[src/rtl/cookie_game_if.sv]
// cookie_game_if: game control bundle; master drives en/start/rnd_number/buttons, slave returns cookie/score/misses/game_over/pulses
interface cookie_game_if;
  logic en;
  logic start;
  logic [15:0] rnd_number;
  logic [7:0] buttons;
  logic [7:0] cookie;
  logic [7:0] score;
  logic [1:0] misses;
  logic game_over;
  logic hit_pulse;
  logic miss_pulse;
  modport master(output en, start, rnd_number, buttons, input cookie, score, misses, game_over, hit_pulse, miss_pulse);
  modport slave(input en, start, rnd_number, buttons, output cookie, score, misses, game_over, hit_pulse, miss_pulse);
endinterface

[src/rtl/cookie_game_ctrl.sv]
// cookie_game_ctrl: whack-a-cookie game FSM; ports clk, rst (sync, active-high) and cookie_game_if.slave bus (en, start, rnd_number, buttons in; cookie, score, misses, game_over, hit_pulse, miss_pulse out)
module cookie_game_ctrl #(
  parameter int GAP_CYCLES = 1000,
  parameter int SHOW_CYCLES = 50000,
  parameter int MAX_MISSES = 3
) (
  input logic clk,
  input logic rst,
  cookie_game_if.slave bus
);
  localparam int TW = $clog2((GAP_CYCLES > SHOW_CYCLES ? GAP_CYCLES : SHOW_CYCLES) + 1);
  typedef enum logic [1:0] {IDLE, GAP, SHOW, OVER} state_t;
  state_t state;
  logic [TW-1:0] timer;
  logic [7:0] buttons_q, press, cookie, score;
  logic [2:0] prev, pos;
  logic [1:0] misses, misses_n;
  logic game_over, hit_pulse, miss_pulse, hit, miss, last_miss;
  logic unused;
  assign unused = ^bus.rnd_number[15:3];
  assign press = bus.buttons & ~buttons_q;
  assign pos = bus.rnd_number[2:0] + 3'(bus.rnd_number[2:0] == prev);
  assign hit = press == cookie;
  assign miss = |press | (timer == '0);
  assign misses_n = misses + 2'd1;
  assign last_miss = misses_n == 2'(MAX_MISSES);
  assign bus.cookie = cookie;
  assign bus.score = score;
  assign bus.misses = misses;
  assign bus.game_over = game_over;
  assign bus.hit_pulse = hit_pulse;
  assign bus.miss_pulse = miss_pulse;
  always_ff @(posedge clk) begin
    buttons_q <= rst ? '0 : bus.buttons;
    if (rst) begin
      state <= IDLE;
      timer <= '0;
      cookie <= '0;
      score <= '0;
      misses <= '0;
      game_over <= 1'b0;
      hit_pulse <= 1'b0;
      miss_pulse <= 1'b0;
      prev <= '0;
    end else begin
      hit_pulse <= 1'b0;
      miss_pulse <= 1'b0;
      if (bus.en) begin
        case (state)
          IDLE, OVER: if (bus.start) begin
            state <= GAP;
            timer <= TW'(GAP_CYCLES - 1);
            score <= '0;
            misses <= '0;
            game_over <= 1'b0;
          end
          GAP: if (timer == '0) begin
            state <= SHOW;
            cookie <= 8'd1 << pos;
            prev <= pos;
            timer <= TW'(SHOW_CYCLES - 1);
          end else timer <= timer - 1'b1;
          SHOW: if (hit) begin
            score <= score + 8'(score != 8'hff);
            hit_pulse <= 1'b1;
            cookie <= '0;
            state <= GAP;
            timer <= TW'(GAP_CYCLES - 1);
          end else if (miss) begin
            misses <= misses_n;
            miss_pulse <= 1'b1;
            cookie <= '0;
            state <= last_miss ? OVER : GAP;
            game_over <= last_miss;
            timer <= TW'(GAP_CYCLES - 1);
          end else timer <= timer - 1'b1;
        endcase
      end
    end
  end
endmodule

[src/flat_wrapper.sv]
// flat-port wrapper written by rule: the top's interface ports become plain ports
module cookie_game_ctrl_flat 
#(
  parameter int GAP_CYCLES = 1000,
  parameter int SHOW_CYCLES = 50000,
  parameter int MAX_MISSES = 3
)
  (clk, rst, bus_en, bus_start, bus_rnd_number, bus_buttons, bus_cookie, bus_score, bus_misses, bus_game_over, bus_hit_pulse, bus_miss_pulse);
  cookie_game_if bus_i ();
  input logic clk;
  input logic rst;
  input wire logic [$bits(bus_i.en)-1:0] bus_en;
  input wire logic [$bits(bus_i.start)-1:0] bus_start;
  input wire logic [$bits(bus_i.rnd_number)-1:0] bus_rnd_number;
  input wire logic [$bits(bus_i.buttons)-1:0] bus_buttons;
  output wire logic [$bits(bus_i.cookie)-1:0] bus_cookie;
  output wire logic [$bits(bus_i.score)-1:0] bus_score;
  output wire logic [$bits(bus_i.misses)-1:0] bus_misses;
  output wire logic [$bits(bus_i.game_over)-1:0] bus_game_over;
  output wire logic [$bits(bus_i.hit_pulse)-1:0] bus_hit_pulse;
  output wire logic [$bits(bus_i.miss_pulse)-1:0] bus_miss_pulse;
  assign bus_i.en = bus_en;
  assign bus_i.start = bus_start;
  assign bus_i.rnd_number = bus_rnd_number;
  assign bus_i.buttons = bus_buttons;
  assign bus_cookie = bus_i.cookie;
  assign bus_score = bus_i.score;
  assign bus_misses = bus_i.misses;
  assign bus_game_over = bus_i.game_over;
  assign bus_hit_pulse = bus_i.hit_pulse;
  assign bus_miss_pulse = bus_i.miss_pulse;
  cookie_game_ctrl #(.GAP_CYCLES(GAP_CYCLES), .SHOW_CYCLES(SHOW_CYCLES), .MAX_MISSES(MAX_MISSES)) u_core (.clk(clk), .rst(rst), .bus(bus_i));
endmodule
[config.mk]
export PLATFORM = asap7
export DESIGN_NAME = cookie_game_ctrl_flat
export DESIGN_NICKNAME = d
export VERILOG_FILES = /design/src/rtl/cookie_game_if.sv /design/src/rtl/cookie_game_ctrl.sv /design/src/flat_wrapper.sv
export SDC_FILE = /design/constraint.sdc
export NUM_CORES = 1
export LEC_CHECK = 0
export ABC_AREA = 1
export ABC_CLOCK_PERIOD_IN_PS = 610
export BUFFER_PORTS_ARGS = -buffer_cell BUFx2_ASAP7_75t_R
export CORE_UTILIZATION = 50
export CORNER = BC
export CTS_CLUSTER_SIZE = 8
export DETAILED_ROUTE_END_ITERATION = 12
export GPL_ROUTABILITY_DRIVEN = 0
export PLACE_DENSITY = 0.72
export SLEW_MARGIN = 25
export SYNTH_ARGS = -nofsm -noshare
export SYNTH_HDL_FRONTEND = slang
export SYNTH_SLANG_ARGS = --single-unit
[constraint.sdc]
# times in ps, capacitances in fF
create_clock -name clk -period 610 [get_ports clk]
set_clock_uncertainty 20 [all_clocks]
set_input_delay 122 -clock clk [delete_from_list [all_inputs] [get_ports clk]]
set_output_delay 122 -clock clk [all_outputs]
set_load 0.5 [all_outputs]
==> reports/qor.csv, run 1 <==
metric,value,unit
cp.required,622,ps
first_pass_iters,4,
yosys-top-cells-area,"DFFHQNx1, NAND2x1, XOR2x2",
synth_cell_types,25,
timing.final.crit_share,52.3,%
layout_commonest_cell,NAND2x1,
cts_tree,built,
cts_setup_buffers,0,
clkPwrFrac,29.2,%
grt_setup_unrepaired,no,
cts_buffer_depth,2,
swShare,31.7,%
tightest_slew,148,ps
htreeDepth,2,
drc_errors,0,
ir_drop,2160,uV
finalPower,0.333,mW
layout_common_cells,"NAND2x1, DFFHQNx1, NOR2x1, BUFx2, AOI21x1",
synth_nets,415,
fillers,522,
hp-class,flop to flop,
cp-start-kind,input port,
numCtsBuffers,5,
vias_per_cell,6.12,
grt_max_degree,31,
initial_core_util,50.6,%
grt_pass1_vias,2915,
reg2reg_depth,8,
power_switching,0.106,mW
criticalPathCategory,input port to flop,
synth_top_area_share,30.3,%
grt_overflow,0,
p_int,0.227,mW
r2r_start,u_core.state[0]$_SDFFE_PP0P_,
io_pins,49,
hold_buffers,0,
finalSetupViolCount,0,
drt_iter0_drc,37,
dp.cells,484,
antenna_cells,0,
yosysTopAreaCell,DFFHQNx1,
postRouteAntennaNets,0,
period_needed,319,ps
insertion_delay,43,ps
relSlewSlack,53.7,%
cellLeakagePower,33.7,nW
dp_hpwl,590,um
hold-path-cell-count,1,
ys_warn_count,1,
cts_resized,0,
outcome,"finished, final reports clean",
p_per_area,6280,nW/um^2
routed_wl,751,um
row_count,36,
hp-start,u_core.bus.score[7]$_SDFFE_PP0P_,
post_route_cells_drive_above_1_share,29.4,%
netlist_area,48.1,sq um
vias,3003,
cts.clk_slew.worst_paths,35,ps
r2r_end,u_core.timer[12]$_SDFFE_PP0P_,
fin_area,53.1,sq um
wl_per_cell,1.53,um
seq_power_share,41.7,%
ys_seq_area_share,30.3,%
postPlaceCellArea,51.8,sq um
hold_viol,0,
die_w,11.8,um
critPathArrivalTime,331,ps
cts_sinks,50,
fmax,3140,MHz
maxCapViolations,0,
core_area,95.0,sq um
synth-seq-cells,50,
syn2layout_area_growth,10.4,%
crit_fanout,10,
final_cells,491,
grt_pass1_wl,1260,um
hold_end,u_core.bus.score[7]$_SDFFE_PP0P_,
nets,447,
die_area,139,sq um
combPwrFrac,29.1,%
fin_util,55.9,%
port_buffers,35,
cp-end-kind,flop,
syn_avg_cell_area,0.124,sq um
track_usage,6.93,%
dieHeight,11.8,um
cts_root_buf,BUFx2,
maxSlewViolCount,0,
r2r_slack,293,ps
fin_setup_tns,0,ps
syn_inst,387,
## worst max-delay path, cell delays in order
cell     delay (ps)
BUFx2            12
NAND2x1          14
XOR2x2           25
NAND2x1          10
NOR2x1           13
AOI21x1          22
AOI21x1          45
NAND2x2          32
NAND2x1          19
NOR2x1           11
## power by group through the flow
| stage | sequential [mW] | clock, mW | combinational [mW] |
|---|---|---|---|
| 2_1_floorplan | 0.143 | 0 | 0.0891 |
| 3_3_place_gp | 0.144 | 0 | 0.0966 |
| 3_5_place_dp | 0.144 | 0 | 0.0972 |
| 4_1_cts | 0.139 | 0.0980 | 0.0975 |
| 5_1_grt | 0.139 | 0.101 | 0.101 |
| 6_report | 0.139 | 0.0974 | 0.0969 |
## how the worst max path moves through the flow
stage                                         end                         start
floorplan           u_core.timer[12]$_SDFFE_PP0P_                bus_buttons[3]
global placement    u_core.timer[12]$_SDFFE_PP0P_                bus_buttons[4]
detailed placement  u_core.timer[13]$_SDFFE_PP0P_                bus_buttons[4]
CTS                 u_core.timer[12]$_SDFFE_PP0P_  u_core.state[0]$_SDFFE_PP0P_
global route        u_core.timer[12]$_SDFFE_PP0P_  u_core.state[0]$_SDFFE_PP0P_
finish              u_core.timer[12]$_SDFFE_PP0P_                bus_buttons[4]
## state kept, by name, indices dropped and copies added, names as in the netlist
signal and count:
u_core.bus.miss_pulse 1, u_core.prev 3, u_core.bus.score 8, u_core.bus.misses 2
u_core.buttons_q 8, u_core.bus.game_over 1, u_core.timer 16, u_core.bus.hit_pulse 1
u_core.state 2, u_core.bus.cookie 8
## area by class of cell
cell class	count	area, sq um	area share [%]
multi-input combinational	280	30.4	57.2
tap	72	2.10	3.95
clock buffer	7	1.24	2.33
sequential	50	14.6	27.5
inverter	47	2.25	4.23
timing repair buffer	35	2.55	4.81
## layer usage
metal / GRT usage [%] / routed length (um) / vias to the layer above
M7: 0 / 0 / -
M6: 0 / 0 / 0
M5: 1.60 / 18 / 0
M3: 13.7 / 357 / 93
M4: 1.83 / 41 / 25
M1: - / - / 1285
M2: 16.6 / 334 / 1600
## kinds of logic (layout without fill, tap and decap cells)
logic type	count (synthesis)	after routing	share of synthesized area, %
and+or+nand+nor	168	168	33.9
xor gates and xnor gates	32	32	10.7
DFF	50	50	30.3
AOI/OAI and AO/OA	80	80	18.6
buffers and inverters	57	89	6.49
## cells in the mapped netlist, drive strengths merged
cell / n
BUF: 10
AND4: 4
NAND2: 65
OAI21: 18
NAND3: 12
OA21: 8
AND3: 8
OR4: 3
NOR2: 52
AOI21: 37
AND2: 21
OR2: 1
INV: 47
OAI22: 1
DFFHQN: 50
NOR3: 2
XNOR2: 3
AO21: 14
AOI211: 2
XOR2: 29
## through the flow
step           hold slack [ps]  worst slack, ps
5_1_grt                   24.9              281
3_3_place_gp              20.8              245
4_1_cts                   22.8              293
3_5_place_dp              21.0              245
2_1_floorplan             19.0              305
6_report                  22.5              291
Power figures use the tool's default switching activity.
==> inputs of run 2 (changes only) <==
--- a/config.mk
+++ b/config.mk
@@ -6,14 +6,14 @@
 export NUM_CORES = 1
 export LEC_CHECK = 0
 export ABC_AREA = 1
-export ABC_CLOCK_PERIOD_IN_PS = 610
+export ABC_CLOCK_PERIOD_IN_PS = 275
 export BUFFER_PORTS_ARGS = -buffer_cell BUFx2_ASAP7_75t_R
 export CORE_UTILIZATION = 50
 export CORNER = BC
 export CTS_CLUSTER_SIZE = 8
 export DETAILED_ROUTE_END_ITERATION = 12
 export GPL_ROUTABILITY_DRIVEN = 0
-export PLACE_DENSITY = 0.72
+export PLACE_DENSITY = 0.75
 export SLEW_MARGIN = 25
 export SYNTH_ARGS = -nofsm -noshare
 export SYNTH_HDL_FRONTEND = slang
==> constraint.sdc (replaced) <==
# times in ps, capacitances in fF
create_clock -name clk -period 275 [get_ports clk]
set_clock_uncertainty 20 [all_clocks]
set_input_delay 55 -clock clk [delete_from_list [all_inputs] [get_ports clk]]
set_output_delay 55 -clock clk [all_outputs]
set_load 0.5 [all_outputs]
==> reports/qor.csv, run 2 (same netlist as run 1, synthesis figures left out) <==
metric,value,unit
grt_overflow,0,
critPathLaunch,u_core.timer[0]$_SDFFE_PP0P_,
top_register,u_core.timer,
endpoint,u_core.timer[14]$_SDFFE_PP0P_,
die_area,139,sq um
period_needed,253,ps
first_pass_iters,2,
fmax,3950,MHz
cp.required,287,ps
fillers,498,
largest_reg_flops,16,
r2r_slack,22,ps
hold_viol,0,
finalPower,0.662,mW
cts_root_buf,BUFx2,
cts.clk_slew.worst_paths,35,ps
dp.cells,491,
antenna_cells,0,
multi_input_area,30.4,sq um
cp-start-kind,flop,
vias,3104,
layout_common_cells,"NAND2x1, DFFHQNx1, BUFx2, NOR2x1, AOI21x1",
fin_util,56.5,%
relSlewSlack,65.3,%
reg2reg_depth,9,
cts_tree,built,
maxSlewViolCount,0,
vias_per_cell,6.12,
grt_pass1_wl,1320,um
initial_core_util,50.6,%
io_pins,49,
grt_pass1_vias,2951,
row_count,36,
drt_iter0_drc,20,
track_usage,7.24,%
ir_drop,3330,uV
hp-class,input port to flop,
postRouteAntennaNets,0,
cellLeakagePower,34.0,nW
finalSetupViolCount,0,
hold_buffers,6,
dieHeight,11.8,um
die_w,11.8,um
nets,462,
grt_setup_unrepaired,no,
critPathArrivalTime,265,ps
routed_wl,770,um
cts_buffer_depth,2,
maxCapViolations,0,
port_buffers,35,
p_per_area,12300,nW/um^2
criticalPathCategory,flop to flop,
cts_sinks,50,
core_area,95.0,sq um
tightest_slew,111,ps
wl_per_cell,1.52,um
outcome,"finished, final reports clean",
seqCellArea,14.6,sq um
drc_errors,0,
cts_resized,0,
grt_max_degree,21,
fin_setup_tns,0,ps
layout_commonest_cell,NAND2x1,
htreeDepth,2,
timing.final.crit_share,92.1,%
syn2layout_area_growth,11.6,%
r2r_start,u_core.timer[0]$_SDFFE_PP0P_,
cp-end-kind,flop,
hold_ws,4.59,ps
post_route_cells_drive_above_1_share,32.0,%
cts_setup_buffers,0,
insertion_delay,44,ps
numCtsBuffers,5,
crit_fanout,5,
final_cells,507,
dp_hpwl,606,um
r2r_end,u_core.timer[14]$_SDFFE_PP0P_,
==> run 2: power by group <==
part           internal (mW)  leakage, nW  switching, mW
Combinational         0.0939         25.4          0.128
Sequential             0.294         8.15         0.0141
Clock                 0.0380        0.402         0.0941
Total                  0.426         34.0          0.236
==> run 2: worst min-delay path by stage <==
stage                                             endpoint  slack (ps)                        startpoint  cells past startpoint
after global placement    u_core.bus.score[7]$_SDFFE_PP0P_          21  u_core.bus.score[7]$_SDFFE_PP0P_                      1
final                      u_core.bus.hit_pulse$_SDFF_PP0_           5                            bus_en                      2
after floorplan           u_core.bus.score[7]$_SDFFE_PP0P_          19  u_core.bus.score[7]$_SDFFE_PP0P_                      1
after CTS                   u_core.buttons_q[4]$_SDFF_PP0_        0.07                    bus_buttons[4]                      2
after detailed placement  u_core.bus.score[7]$_SDFFE_PP0P_          21  u_core.bus.score[7]$_SDFFE_PP0P_                      1
after global routing       u_core.bus.hit_pulse$_SDFF_PP0_           1                            bus_en                      2
==> run 2: per-stage QoR <==
stage | setup WS [ps] | area, sq um
after floorplan | 24.7 | 48.1
after global placement | 19.3 | 52.5
after detailed placement | 18.1 | 52.5
after CTS | 23.1 | 53.5
after global routing | 13.1 | 53.7
final | 21.7 | 53.7
==> run 2: cell type report <==
type | count | share of cell area [%]
Clock buffer | 6 | 0.896
Sequential cell | 50 | 27.2
Tap cell | 72 | 3.91
Inverter | 47 | 4.18
Timing Repair Buffer | 50 | 6.98
Clock inverter | 2 | 0.272
Multi-Input combinational cell | 280 | 56.6
==> run 2: worst max-delay path, stage by stage, from the launching register on <==
cell      delay [ps]
DFFHQNx1          49
NAND2x1           20
NOR2x2            16
NAND2x1           18
OR2x2             23
NAND2x1           15
INVx2             13
AO21x1            34
NAND2x2           16
AOI21x1           13
==> run 2: per-layer routing <==
layer	global-route usage, %	wire length, um	up-vias
M1	-	-	1316
M2	16.9	334	1665
M3	14.3	362	96
M4	1.89	46	27
M5	2.23	26	0
M6	0	0	0
M7	0	0	-
==> inputs of run 3 (changes only) <==
--- a/config.mk
+++ b/config.mk
@@ -8,6 +8,7 @@
 export ABC_AREA = 1
 export ABC_CLOCK_PERIOD_IN_PS = 275
 export BUFFER_PORTS_ARGS = -buffer_cell BUFx2_ASAP7_75t_R
+export CORE_ASPECT_RATIO = 0.75
 export CORE_UTILIZATION = 50
 export CORNER = BC
 export CTS_CLUSTER_SIZE = 8
==> reports/qor.csv, run 3 (same netlist as run 1, synthesis figures left out) <==
metric,value,unit
vias_per_cell,6.23,
criticalPathCategory,flop to flop,
dp_hpwl,622,um
critPathArrivalTime,270,ps
outcome,"finished, final reports clean",
drt_iter0_drc,77,
numCtsBuffers,5,
r2r_slack,20,ps
hold_viol,0,
postRouteAntennaNets,0,
wl_per_cell,1.62,um
crit_fanout,11,
layout_commonest_cell,NAND2x1,
drc_errors,0,
cellLeakagePower,34.4,nW
fillers,485,
postPlaceCellArea,52.2,sq um
maxCapViolations,0,
reg2reg_depth,10,
maxSlewViolCount,0,
cts_buffer_depth,2,
fmax,3920,MHz
swShare,31.5,%
cts_setup_buffers,0,
hold_buffers,0,
insertion_delay,45,ps
first_pass_iters,2,
tightest_slew,106,ps
cp-start-kind,flop,
dieHeight,10.5,um
largest_reg_flops,16,
hp-class,input port to flop,
relSlewSlack,66.7,%
die_area,140,sq um
initial_core_util,50.9,%
cp.required,290,ps
period_needed,255,ps
io_pins,49,
dp.cells,481,
track_usage,7.20,%
grt_setup_unrepaired,no,
antenna_cells,0,
cts_root_buf,BUFx4,
cts.clk_slew.worst_paths,22,ps
cts_tree,built,
p_per_area,13900,nW/um^2
vias,3045,
top_register,u_core.timer,
cp-end-kind,flop,
grt_overflow,0,
nets,454,
cts_sinks,50,
p_int,0.511,mW
grt_pass1_wl,1320,um
row_count,31,
die_w,13.3,um
timing.final.crit_share,92.8,%
syn2layout_area_growth,11.2,%
layout_common_cells,"NAND2x1, DFFHQNx1, NOR2x1, AOI21x1, INVx1",
clkPwrFrac,29.1,%
core_area,94.5,sq um
seq_power_share,41.3,%
fin_area,53.5,sq um
finalSetupViolCount,0,
fin_setup_tns,0,ps
htreeDepth,2,
post_route_cells_drive_above_1_share,30.7,%
final_cells,489,
combPwrFrac,29.6,%
ir_drop,6500,uV
seqCellArea,14.6,sq um
hold-path-cell-count,2,
grt_pass1_vias,2848,
cts_resized,0,
power_switching,0.235,mW
grt_max_degree,23,
port_buffers,35,
multi_input_area,30.4,sq um
routed_wl,791,um
-- run 3: changes by cell type in the layout (fill, tap and decap cells not counted), sizes merged --
cell and delta:
BUF -6, INV -2
-- run 3: power by group through the flow --
stage	Sequential, mW	Clock [mW]	Combinational [mW]
6_report	0.308	0.217	0.221
5_1_grt	0.309	0.228	0.231
4_1_cts	0.308	0.221	0.222
3_5_place_dp	0.319	0	0.221
3_3_place_gp	0.318	0	0.219
2_1_floorplan	0.317	0	0.198
-- run 3: metal layers --
| metal | part of all wire, % | routed length, um | GRT usage [%] | vias to the layer above |
|---|---|---|---|---|
| M5 | 2.8 | 22 | 1.62 | 0 |
| M1 | - | - | - | 1300 |
| M2 | 46 | 360 | 18.7 | 1597 |
| M3 | 44 | 347 | 12.7 | 119 |
| M6 | 0 | 0 | 0 | 0 |
| M7 | 0 | 0 | 0 | - |
| M4 | 7.7 | 61 | 2.30 | 29 |
-- run 3: worst paths after layout --
path / startpoint / end
max reg2reg: u_core.state[1]$_SDFFE_PP0P_ / u_core.timer[3]$_SDFFE_PP0P_
max: u_core.state[1]$_SDFFE_PP0P_ / u_core.timer[3]$_SDFFE_PP0P_
min: bus_buttons[2] / u_core.buttons_q[2]$_SDFF_PP0_
min reg2reg: u_core.bus.score[7]$_SDFFE_PP0P_ / u_core.bus.score[7]$_SDFFE_PP0P_
-- run 3: metrics by stage --
step	util [%]	power, mW	setup WS (ps)	hold slack (ps)
final	56.6	0.746	19.8	1.08
after global routing	56.6	0.767	8.17	0.237
after CTS	56.6	0.750	19.1	0.688
after detailed placement	55.2	0.540	14.8	20.7
after global placement	55.2	0.538	16.6	20.5
after floorplan	-	0.515	24.7	19.0
-- run 3: worst max-delay path: stages (launching register included) --
cell and delay [ps]:
DFFHQNx1 49, INVx1 19, NOR2x2 18, NOR2x2 14, AOI21x1 13, INVx3 20, NOR2x2 17, INVx3 13
AO21x1 32, NAND2x2 16, AOI21x1 12
-- run 3: cell type report --
cell class	count	share of cell area, %
clock buffer	8	2.43
inverter	47	4.20
multi-input combinational	280	56.8
sequential	50	27.3
tap	62	3.38
timing repair buffer	42	5.92
